`src/rtl/cfg_pkg.sv`:
```
// Shared definitions for the configuration-chain loader: FSM encoding and the bit-serial CRC-16 step.
// The VERIFY states are present only when CONFIG_READBACK_EN is defined.
package cfg_pkg;

  localparam logic [15:0] CRC16_POLY = 16'h1021;
  localparam logic [15:0] CRC16_INIT = 16'hFFFF;

  typedef enum logic [2:0] {
    ST_IDLE,
    ST_FETCH,
    ST_SHIFT_LO,
    ST_SHIFT_HI,
`ifdef CONFIG_READBACK_EN
    ST_VERIFY_LO,
    ST_VERIFY_HI,
`endif
    ST_FIN
  } state_e;

  function automatic logic [15:0] crc16_step(input logic [15:0] crc, input logic bit_in);
    crc16_step = {crc[14:0], 1'b0} ^ ((crc[15] ^ bit_in) ? CRC16_POLY : 16'h0000);
  endfunction

endpackage

```
`src/rtl/prog_clk_gen.sv`:
```
// Programming-clock phase generator: counts CLK_DIV cycles per half-period and
// toggles a registered prog_clk level at each phase end while the chain is being clocked.
module prog_clk_gen #(
  parameter int CLK_DIV = 2
) (
  input  logic clk,
  input  logic rst_n,
  input  logic run,
  input  logic hi_phase,
  output logic phase_end,
  output logic prog_clk
);
  localparam int CW = (CLK_DIV > 1) ? $clog2(CLK_DIV) : 1;

  logic [CW-1:0] cnt_q;
  logic          prog_clk_q;

  assign phase_end = run && (cnt_q == CW'(CLK_DIV - 1));
  assign prog_clk  = prog_clk_q;

  // The level flips on the same edge the FSM changes phase, so prog_clk never glitches.
  always_ff @(posedge clk) begin
    if (!rst_n) begin
      cnt_q      <= '0;
      prog_clk_q <= 1'b0;
    end else if (!run) begin
      cnt_q      <= '0;
      prog_clk_q <= 1'b0;
    end else if (phase_end) begin
      cnt_q      <= '0;
      prog_clk_q <= ~hi_phase;
    end else begin
      cnt_q <= cnt_q + 1'b1;
    end
  end

endmodule

```
`src/rtl/config_loader.sv`:
```
// Serialises a valid/ready bitstream word stream (LSB first) into the daisy-chained programming registers.
// Defining CONFIG_READBACK_EN adds a CRC-16 checked, non-destructive readback rotation of the chain.
module config_loader
  import cfg_pkg::*;
#(
  parameter int CHAIN_LEN = 304,
  parameter int WORD_W    = 8,
  parameter int CLK_DIV   = 2
) (
  input  logic              clk,
  input  logic              rst_n,
  input  logic              start,
  output logic              busy,
  output logic              done,
  output logic              error,
  input  logic [WORD_W-1:0] s_data,
  input  logic              s_valid,
  output logic              s_ready,
  output logic              prog_clk,
  output logic              prog_en,
  output logic              prog_in,
  input  logic              prog_out
);
  localparam int BW = $clog2(CHAIN_LEN + 1);
  localparam int WW = (WORD_W > 1) ? $clog2(WORD_W) : 1;

  state_e            state_q;
  logic [BW-1:0]     bit_cnt_q;
  logic [WW-1:0]     wbit_q;
  logic [WORD_W-1:0] shreg_q;
  logic              busy_q, done_q, s_ready_q, prog_en_q, prog_in_q;
  logic              clk_run, clk_hi, phase_end, handshake, last_bit, word_end, next_bit;

  assign handshake = (state_q == ST_FETCH) && s_valid;
  assign last_bit  = (bit_cnt_q == BW'(CHAIN_LEN - 1));
  assign word_end  = (wbit_q == WW'(WORD_W - 1));
  assign next_bit  = (state_q == ST_SHIFT_HI) && phase_end && !last_bit && !word_end;

`ifdef CONFIG_READBACK_EN
  logic        error_q;
  logic [15:0] crc_ld_q, crc_rd_q;
  assign clk_run = state_q inside {ST_SHIFT_LO, ST_SHIFT_HI, ST_VERIFY_LO, ST_VERIFY_HI};
  assign clk_hi  = state_q inside {ST_SHIFT_HI, ST_VERIFY_HI};
  assign error   = error_q;
`else
  logic unused_prog_out;
  assign unused_prog_out = prog_out;
  assign clk_run = state_q inside {ST_SHIFT_LO, ST_SHIFT_HI};
  assign clk_hi  = (state_q == ST_SHIFT_HI);
  assign error   = 1'b0;
`endif

  prog_clk_gen #(.CLK_DIV(CLK_DIV)) u_clk_gen (
    .clk      (clk),
    .rst_n    (rst_n),
    .run      (clk_run),
    .hi_phase (clk_hi),
    .phase_end(phase_end),
    .prog_clk (prog_clk)
  );

  // Word shifter holds the not-yet-sent bits; bit 0 of the fetched word goes straight to prog_in.
  always_ff @(posedge clk) begin
    if (handshake) shreg_q <= s_data >> 1;
    else if (next_bit) shreg_q <= shreg_q >> 1;
  end

  always_ff @(posedge clk) begin
    if (!rst_n) begin
      state_q   <= ST_IDLE;
      bit_cnt_q <= '0;
      wbit_q    <= '0;
      busy_q    <= 1'b0;
      done_q    <= 1'b0;
      s_ready_q <= 1'b0;
      prog_en_q <= 1'b0;
      prog_in_q <= 1'b0;
`ifdef CONFIG_READBACK_EN
      error_q   <= 1'b0;
      crc_ld_q  <= CRC16_INIT;
      crc_rd_q  <= CRC16_INIT;
`endif
    end else begin
      case (state_q)
        ST_IDLE: if (start) begin
          state_q   <= ST_FETCH;
          busy_q    <= 1'b1;
          done_q    <= 1'b0;
          s_ready_q <= 1'b1;
          bit_cnt_q <= '0;
          wbit_q    <= '0;
`ifdef CONFIG_READBACK_EN
          error_q   <= 1'b0;
          crc_ld_q  <= CRC16_INIT;
          crc_rd_q  <= CRC16_INIT;
`endif
        end
        ST_FETCH: if (s_valid) begin
          state_q   <= ST_SHIFT_LO;
          s_ready_q <= 1'b0;
          prog_en_q <= 1'b1;
          prog_in_q <= s_data[0];
          wbit_q    <= '0;
        end
        ST_SHIFT_LO: if (phase_end) state_q <= ST_SHIFT_HI;
        ST_SHIFT_HI: if (phase_end) begin
          bit_cnt_q <= bit_cnt_q + 1'b1;
`ifdef CONFIG_READBACK_EN
          crc_ld_q  <= crc16_step(crc_ld_q, prog_in_q);
`endif
          if (last_bit) begin
`ifdef CONFIG_READBACK_EN
            // Tail is already stable here; feeding it back makes the rotation non-destructive.
            state_q   <= ST_VERIFY_LO;
            bit_cnt_q <= '0;
            prog_in_q <= prog_out;
`else
            state_q   <= ST_FIN;
            prog_en_q <= 1'b0;
            busy_q    <= 1'b0;
            done_q    <= 1'b1;
`endif
          end else if (word_end) begin
            state_q   <= ST_FETCH;
            s_ready_q <= 1'b1;
          end else begin
            state_q   <= ST_SHIFT_LO;
            wbit_q    <= wbit_q + 1'b1;
            prog_in_q <= shreg_q[0];
          end
        end
`ifdef CONFIG_READBACK_EN
        ST_VERIFY_LO: if (phase_end) begin
          state_q  <= ST_VERIFY_HI;
          crc_rd_q <= crc16_step(crc_rd_q, prog_out);
        end
        ST_VERIFY_HI: if (phase_end) begin
          bit_cnt_q <= bit_cnt_q + 1'b1;
          if (last_bit) begin
            state_q   <= ST_FIN;
            prog_en_q <= 1'b0;
            busy_q    <= 1'b0;
            done_q    <= (crc_rd_q == crc_ld_q);
            error_q   <= (crc_rd_q != crc_ld_q);
          end else begin
            state_q   <= ST_VERIFY_LO;
            prog_in_q <= prog_out;
          end
        end
`endif
        ST_FIN:  state_q <= ST_IDLE;
        default: state_q <= ST_IDLE;
      endcase
    end
  end

  assign busy    = busy_q;
  assign done    = done_q;
  assign s_ready = s_ready_q;
  assign prog_en = prog_en_q;
  assign prog_in = prog_in_q;

endmodule
```
`config.mk`:
```
export PLATFORM = ihp-sg13g2
export DESIGN_NAME = config_loader
export DESIGN_NICKNAME = d
export VERILOG_FILES = /design/src/rtl/cfg_pkg.sv /design/src/rtl/prog_clk_gen.sv /design/src/rtl/config_loader.sv
export SDC_FILE = /design/constraint.sdc
export NUM_CORES = 1
export LEC_CHECK = 0
export ABC_AREA = 1
export BUFFER_PORTS_ARGS = -buffer_cell sg13g2_buf_2
export CORE_UTILIZATION = 50
export CTS_CLUSTER_DIAMETER = 30
export DETAILED_ROUTE_END_ITERATION = 8
export MAX_ROUTING_LAYER = Metal4
export PLACE_DENSITY = 0.78
export SKIP_LAST_GASP = 1
export SYNTH_ARGS = -nofsm -noshare
export SYNTH_HDL_FRONTEND = slang
export SYNTH_SLANG_ARGS = --single-unit
```
`constraint.sdc`:
```
create_clock -name clk -period 2.8 [get_ports clk]
set_input_delay 0.14 -clock clk [delete_from_list [all_inputs] [get_ports clk]]
set_output_delay 0.14 -clock clk [all_outputs]
set_load 0.02 [all_outputs]
```
==> flow_summary_export.csv, run 1 <==
group,metric,value,unit
timing,layout_worst_path_cycle_share,0.513,
synthesis,synth.area.top_cells,"dfrbpq_1, o21ai_1, nand2_1",
grt,grt_pass1_wl,7.31,mm
placed_design,pre_cts_ws,1.37,ns
cells_and_area,multi_input_area,1150,sq um
cts,clk_path_buf_depth,2,
grt,grt_pass1_vias,1344,
synthesis,synth-simple-area-share,0.286,
timing,fmax,696,MHz
drt,antenna_left,0,
placed_design,dp_cells,231,
worst_setup_path,cp_data_required_time,2.88,ns
grt,grt_overflow,0,
timing,relSlewSlack,0.888,
timing,finalCriticalPeriod,1.44,ns
min_path,hold_class,"in2reg",
worst_setup_path,startpoint,"state_q[1]",
cts,clk_latency,0.22,ns
placed_design,gp_congestion,0.581,
worst_setup_path,start_kind,"flip-flop",
cts,htree_levels,3,
cells_and_area,fillers,297,
synthesis,seq_area_frac_synth,0.507,
power,max-vdd-ir-drop,2.91,mV
die,dieWidth,110,um
timing,setup_tns,0,ns
cts,tritoncts,"done",
placed_design,dpl.hpwl,3.32,mm
synthesis,netlist_area,2800,sq um
timing,finalMaxSlewViolations,0,
drt,wl_per_cell,17.2,um
timing,finalSetupViolCount,0,
placed_design,placed_area,3120,sq um
placed_design,io_buffers,17,
worst_setup_path,endpoint_kind,"flip-flop",
timing,rsz0062_at_grt,"false",
timing,hold_viol_final,0,
worst_setup_path,r2r_start,"state_q[1]",
synthesis,synth_cell_types,29,
grt,grt_antenna_before_repair,0,
die,ioPinCount,20,
synthesis,postSynthCellCount,188,
job,drv_cap,0,
synthesis,synthMuxAreaShare,0.00647,
cts,cts_root_buf,"buf_4",
cts,clock-sinks,29,
drt,via_per_inst,5.16,
synthesis,ys.warnings.count,1,
synthesis,synth_xor_area_frac,0,
cells_and_area,fin_cells,243,
synthesis,syn_area_per_cell,14.9,sq um
drt,vias,1254,
cells_and_area,final_layout_size_suffix_gt1_frac,0.193,
power,powerDensity,319,nW/um^2
cells_and_area,layout.area.seq,1420,sq um
die,initial_core_util,0.525,
die,die_h,110,um
worst_setup_path,r2r_slack,1.36,ns
min_path,hold_path.startpoint,"s_data[7]",
synthesis,synth_compound_area_frac,0.118,
cts,cts_hold_buf,0,
cells_and_area,finalInstanceArea,3270,sq um
synthesis,yosysTopAreaCellShare,0.507,
drt,routed_wl,4.18,mm
worst_setup_path,cp.arrival,1.52,ns
power,p_leak,141,nW
cts,cts_setup_buffers,0,
power,power,1.04,mW
timing,fin_ws,1.36,ns
worst_setup_path,critPathKind,"reg2reg",
cts,cts_made_buffers,9,
die,dieArea,12100,sq um
cells_and_area,antennaDiodeCount,0,
timing,tightest_slew,0.282,ns
drt,detail_route.first_pass.iterations,4,
drt,route.detailed.drc,0,
grt,grt_max_degree,9,
cells_and_area,area_growth,16.6,%
synthesis,synth_comb_area_leader,"simple AND/OR/NAND/NOR gates",
grt,grt_use_total,0.0765,
cells_and_area,final_nets,255,
cts,cts_resized,0,
timing,drv_fanout,0,
die,rows,19,
synthesis,yosys_register_bits,29,
die,core,5340,sq um
die,nWellTaps,0,
worst_setup_path,crit_fanout,8,
status,status,"finished, final reports clean",
cts,clk_pin_slew,0.04,ns
timing,fin_skew,0.00466,ns
synthesis,yosys.area.top_type,"dfrbpq_1",
timing,whs,0.108,ns
drt,first_iter_violations,96,
cells_and_area,final_util,0.612,
-- layout make-up --
cell class	instances	share of cell area
clock buffer	9	0.0400
clock inverter	3	0.00500
inverter	25	0.0450
multi-input combinational	126	0.353
sequential	29	0.435
tie	30	0.0666
timing repair buffer	21	0.0561
-- layer usage --
| layer | vias to the layer above | GRT usage | wire (um) |
|---|---|---|---|
| Metal1 | 708 | - | - |
| Metal2 | 531 | 0.141 | 2260 |
| Metal3 | 15 | 0.0849 | 1840 |
| Metal4 | 0 | 0 | 70 |
| Metal5 | - | - | 0 |
-- synth_stat cells, drive strengths merged --
| cell | count |
|---|---|
| nor2 | 19 |
| a21oi | 13 |
| and3 | 1 |
| a21o | 1 |
| and2 | 2 |
| tiehi | 1 |
| inv | 25 |
| nor2b | 3 |
| o21ai | 20 |
| mux2 | 1 |
| a221oi | 1 |
| nand2 | 32 |
| dfrbpq | 29 |
| buf | 6 |
| nand3 | 12 |
| tielo | 1 |
| nand4 | 3 |
| nor3 | 9 |
| nand3b | 1 |
| nand2b | 8 |
-- power breakdown --
group	switching, mW	internal, mW
Clock	0.0998	0.120
Sequential	0.0230	0.644
Combinational	0.0949	0.0608
-- worst max-delay path, cell delays in order, from the launching register on --
cell and delay [ns]:
dfrbpq_1 0.25, inv_2 0.08, nor2_1 0.18, nand3_1 0.31
nand2_2 0.16, buf_1 0.19, nand2_1 0.08, o21ai_1 0.05
-- flip-flops by register name, indices dropped and copies added (netlist names) --
signal	cells
bit_cnt_q	9
prog_en	1
done	1
state_q	3
wbit_q	3
s_ready	1
prog_in	1
busy	1
u_clk_gen.prog_clk	1
u_clk_gen.cnt_q	1
shreg_q	7
-- placed cells by master, fill, tap and decap left out, drive strengths merged, types with 2 or more instances in the layout --
master	n
nand2	32
buf	30
dfrbpq	29
tiehi	29
inv	28
o21ai	20
nor2	19
a21oi	13
nand3	12
nor3	9
nand2b	8
nand4	3
nor2b	3
and2	2
-- final timing paths --
kind              cells past startpoint    endpoint
setup / recovery                      7  shreg_q[6]
hold / removal                        3  shreg_q[6]
setup reg to reg                      7  shreg_q[6]
hold reg to reg                       2     prog_in
-- cells by family (layout without fill, tap and decap cells) --
family,count (synthesis),after routing
and+or+nand+nor,90,90
AOI/OAI and AO/OA,35,35
buffers and inverters,31,58
DFF,29,29
other,2,30
muxes,1,1
Note: power is estimated with default switching activity, not from simulation.
==> inputs of run 2 (changes only) <==
clock period = 1.33 ns   (was 2.8 ns; I/O delays follow)
==> flow_summary_export.csv, run 2 (synthesis results as in run 1) <==
group,metric,value,unit
timing,rsz0062_at_grt,"false",
drt,first_iter_violations,75,
worst_setup_path,slowest_delay,0.25,ns
die,dieArea,12100,sq um
cts,clk_path_buf_depth,2,
worst_setup_path,cp.arrival,1.30,ns
job,drv_cap,0,
worst_setup_path,crit_chain,"inv_2 > nor2_1 > nand2_2 > nand2_2 > nand2_2 > nor2_2 > nand2_2 > inv_2 > nor2_2 > nor2_2",
cells_and_area,fillers,321,
cells_and_area,final_nets,258,
cts,cts_made_buffers,9,
cells_and_area,area_growth,17.7,%
drt,detail_route.first_pass.iterations,4,
drt,wl_per_cell,17.1,um
worst_setup_path,path_common_cell,"nand2_2",
worst_setup_path,start_kind,"flip-flop",
grt,grt_pass1_vias,1316,
die,die_h,110,um
timing,setup_tns,0,ns
cells_and_area,final_cell_mix,"dfrbpq_1, tiehi, nand2_1, inv_1, o21ai_1",
grt,grt_antenna_before_repair,0,
min_path,hold_class,"in2reg",
drt,routed_wl,4.22,mm
cells_and_area,layout.area.seq,1420,sq um
grt,grt_use_total,0.0778,
cts,clk_latency,0.22,ns
cells_and_area,antennaDiodeCount,0,
worst_setup_path,critPathKind,"reg2reg",
power,p_int,1.75,mW
cells_and_area,finalInstanceArea,3300,sq um
timing,finalMaxSlewViolations,0,
worst_setup_path,cp_data_required_time,1.42,ns
grt,grt_overflow,0,
cts,tritoncts,"done",
cells_and_area,final_layout_size_suffix_gt1_frac,0.199,
timing,finalSetupViolCount,0,
worst_setup_path,crit_fanout,7,
timing,relSlewSlack,0.918,
placed_design,gp_congestion,0.580,
status,status,"finished, final reports clean",
power,power,2.20,mW
cells_and_area,multi_input_area,1150,sq um
power,max-vdd-ir-drop,8.29,mV
timing,finalCriticalPeriod,1.20,ns
timing,drv_fanout,0,
cts,clk_pin_slew,0.04,ns
placed_design,dpl.hpwl,3.32,mm
worst_setup_path,cp_slowest_cell,"dfrbpq_1",
cts,htree_levels,3,
timing,fin_skew,0.00418,ns
placed_design,io_buffers,17,
cts,clock-sinks,29,
timing,fmax,831,MHz
timing,hold_viol_final,0,
grt,grt_pass1_wl,7.28,mm
worst_setup_path,endpoint_kind,"flip-flop",
die,core,5340,sq um
power,power_frac_clock,0.209,
cts,cts_hold_buf,0,
power,swShare,0.207,
power,p_leak,135,nW
timing,whs,0.0344,ns
drt,route.detailed.drc,0,
die,nWellTaps,0,
drt,via_per_inst,5.09,
timing,layout_worst_path_cycle_share,0.905,
die,dieWidth,110,um
timing,tightest_slew,0.206,ns
drt,antenna_left,0,
grt,grt_max_degree,9,
power,power_frac_comb,0.153,
power,powerDensity,667,nW/um^2
die,ioPinCount,20,
placed_design,placed_area,3150,sq um
drt,vias,1253,
die,rows,19,
cells_and_area,reg_top3,"bit_cnt_q: 9 flops, shreg_q: 7 flops",
cts,cts_root_buf,"buf_4",
die,initial_core_util,0.525,
cells_and_area,largest_reg_flops,9,
power,p_sw,0.454,mW
power,seqPwrFrac,0.638,
cells_and_area,final_util,0.617,
cells_and_area,regMostFlops,"bit_cnt_q",
-- run 2: through the flow --
step	cells	worst slack, ns
floorplan	216	0.341
global placement	234	0.167
detailed placement	234	0.113
CTS	246	0.0993
global route	246	0.0170
finish	246	0.126
-- run 2: layout make-up --
cell class | count | share of cell area
clock buffers | 9 | 0.0396
clock inverters | 3 | 0.00495
inverters | 25 | 0.0446
multi-input cells | 126 | 0.349
flip-flops and latches | 29 | 0.431
tie cells | 30 | 0.0660
repair buffers | 24 | 0.0649
-- run 2: path summary, 6_finish.rpt --
kind / from / end / slack [ns] / cells past startpoint
hold reg to reg: s_ready / s_ready / 0.29 / 2
hold / removal: s_data[7] / shreg_q[6] / 0.03 / 3
setup / recovery: state_q[1] / bit_cnt_q[7] / 0.13 / 10
setup reg to reg: state_q[1] / bit_cnt_q[7] / 0.13 / 10
-- run 2: power by group through the flow --
stage / clock [mW] / sequential (mW) / combinational, mW
5_1_grt: 0.525 / 1.41 / 0.383
6_report: 0.459 / 1.40 / 0.337
3_3_place_gp: 0 / 1.41 / 0.324
4_1_cts: 0.480 / 1.40 / 0.337
2_1_floorplan: 0 / 1.42 / 0.248
3_5_place_dp: 0 / 1.42 / 0.335
-- run 2: timing repair --
action,in CTS,in global routing
setup endpoints to repair,0,3
resized for setup,0,1
setup buffers,0,0
-- run 2: worst max-delay path: cells and delay by family, from the launching register on --
family | cells | cell delay, ns
buffers and inverters | 2 | 0.12
flip-flops | 1 | 0.25
AND/OR/NAND/NOR | 8 | 0.70
-- run 2: routing by layer --
metal   vias to the layer above  share of wire  wire length (um)  global-route usage
Metal1                      719              -                 -                   -
Metal2                      524           0.53              2220               0.133
Metal3                       10           0.46              1950              0.0947
Metal4                        0          0.011                47                   0
Metal5                        -              0                 0                   -
==> inputs of run 3 (changes only) <==
CTS_CLUSTER_DIAMETER = 120   (was 30)
GPL_TIMING_DRIVEN = 0   (was default)
PLACE_DENSITY = 0.77   (was 0.78)
SYNTH_HIERARCHICAL = 1   (was default)
==> flow_summary_export.csv, run 3 <==
group,metric,value,unit
status,status,"finished, final reports clean",
cts,htree_levels,3,
timing,finalCriticalPeriod,1.22,ns
cts,tritoncts,"done",
power,p_leak,133,nW
die,dieWidth,111,um
timing,tightest_slew,0.222,ns
die,initial_core_util,0.533,
timing,finalMaxSlewViolations,0,
cells_and_area,finalInstanceArea,3530,sq um
cts,clk_latency,0.22,ns
synthesis,ys.warnings.count,4,
placed_design,pre_cts_ws,-0.141,ns
power,powerDensity,813,nW/um^2
worst_setup_path,start_kind,"flip-flop",
timing,fin_ws,0.113,ns
timing,hold_viol_final,0,
worst_setup_path,cp_data_required_time,1.42,ns
timing,relSlewSlack,0.911,
synthesis,yosys_register_bits,29,
power,max-vdd-ir-drop,4.65,mV
synthesis,yosysTopAreaCellShare,0.489,
power,power,2.87,mW
drt,via_per_inst,4.95,
drt,first_iter_violations,80,
cts,cts_root_buf,"buf_4",
drt,vias,1355,
worst_setup_path,crit_fanout,8,
cells_and_area,multi_input_area,1260,sq um
grt,grt_overflow,0,
grt,grt_antenna_before_repair,0,
synthesis,ys_top_cells_by_count,"nand2_1, dfrbpq_1, nor2_1, inv_1, o21ai_1",
worst_setup_path,critPathKind,"reg2reg",
grt,grt_max_degree,9,
timing,setup_tns,0,ns
die,ioPinCount,20,
job,drv_cap,0,
cells_and_area,regMostFlops,"bit_cnt_q",
grt,grt_use_total,0.0777,
timing,drv_fanout,0,
drt,wl_per_cell,16.1,um
grt,grt_pass1_vias,1391,
synthesis,synth.area.top_cells,"dfrbpq_1, nand2_1, nor2_1",
timing,finalSetupViolCount,0,
placed_design,gp_congestion,0.559,
synthesis,seq_area_frac_synth,0.489,
cells_and_area,layout_commonest_cell,"nand2_1",
die,rows,19,
drt,routed_wl,4.42,mm
synthesis,yosys.area.top_type,"dfrbpq_1",
synthesis,postSynthCellCount,208,
die,core,5450,sq um
cells_and_area,area_growth,21.4,%
worst_setup_path,crit_chain,"nor3_1 > nand2_2 > buf_1 > buf_1 > nand2b_1 > o21ai_1 > o21ai_1",
worst_setup_path,r2r_slack,0.11,ns
cts,clk_pin_slew,0.04,ns
worst_setup_path,endpoint_kind,"flip-flop",
timing,whs,0.0204,ns
worst_setup_path,slowest_delay,0.24,ns
placed_design,io_buffers,17,
cts,clock-sinks,29,
cells_and_area,fillers,300,
cells_and_area,final_layout_size_suffix_gt1_frac,0.204,
die,die_h,111,um
placed_design,dpl.hpwl,3.37,mm
synthesis,netlist_area,2900,sq um
synthesis,synth.most_common_cell,"nand2_1",
grt,grt_pass1_wl,7.34,mm
cells_and_area,final_nets,286,
cells_and_area,largest_reg_flops,9,
drt,route.detailed.drc,0,
timing,layout_worst_path_cycle_share,0.915,
cts,clk_path_buf_depth,2,
min_path,hold_class,"in2reg",
timing,fmax,821,MHz
cells_and_area,final_cell_mix,"nand2_1, tiehi, dfrbpq_1",
timing,rsz0062_at_grt,"true",
drt,detail_route.first_pass.iterations,4,
cells_and_area,layout.area.seq,1420,sq um
die,dieArea,12400,sq um
worst_setup_path,cp_slowest_cell,"dfrbpq_1",
worst_setup_path,cp.arrival,1.31,ns
cts,cts_made_buffers,9,
cells_and_area,antennaDiodeCount,0,
synthesis,ys.flop_type,"dfrbpq_1",
synthesis,syn_area_per_cell,14.0,sq um
synthesis,synth_cell_types,26,
die,nWellTaps,0,
placed_design,placed_area,3280,sq um
cells_and_area,reg_top3,"bit_cnt_q: 9 flops, shreg_q: 7 flops",
drt,antenna_left,0,
timing,fin_skew,0.00452,ns
-- run 3: layout make-up --
cell class,count,share of cell area
clock buffer,9,0.0371
multi-input combinational,144,0.359
buffer,4,0.0149
timing repair buffer,27,0.0715
inverter,28,0.0473
sequential,29,0.404
clock inverter,3,0.00463
tie,30,0.0618
-- run 3: worst paths after layout --
kind | startpoint | endpoint | depth (start not counted)
worst max-delay path | state_q[2] | shreg_q[4] | 7
worst min-delay path | s_data[7] | shreg_q[6] | 3
worst max register to register | state_q[2] | shreg_q[4] | 7
worst min register to register | u_clk_gen/cnt_q | u_clk_gen/cnt_q | 1
-- run 3: stage by stage --
stage / util / cells
after global placement: 0.598 / 252
after floorplan: - / 235
final: 0.647 / 274
after global routing: 0.647 / 274
after detailed placement: 0.602 / 255
after CTS: 0.631 / 268
-- run 3: power by group --
| part | total [mW] | switching, mW | internal [mW] |
|---|---|---|---|
| clock | 0.462 | 0.209 | 0.253 |
| combinational | 0.907 | 0.502 | 0.405 |
| sequential | 1.50 | 0.0666 | 1.43 |
-- run 3: per-layer routing --
metal	wire length, um	global-route usage	up-vias
Metal1	-	-	783
Metal5	0	-	-
Metal4	98	0	0
Metal3	1870	0.0850	18
Metal2	2450	0.145	554
-- run 3: cells by family after synthesis --
family / after synthesis / synth area share
AND/OR/NAND/NOR: 112 / 0.328
AO/OA/AOI/OAI: 32 / 0.0999
buffers and inverters: 32 / 0.0756
flip-flops: 29 / 0.489
other: 3 / 0.00750
-- run 3: worst max-delay path: cells and delay by family (launching register included) --
kind                   cells  cell delay [ns]
AND/OR/NAND/NOR            3             0.42
buffers and inverters      2             0.29
flip-flops                 1             0.24
AO/OA/AOI/OAI              2             0.14
-- run 3: timing repair --
item                                    in CTS  in global routing
endpoints found under the hold margin        0                  0
pin swaps                                    0                  3
hold buffers                                 0                  0
setup buffers                                1                  6
resized for setup                            3                 11
endpoints found under the setup margin      16                 18
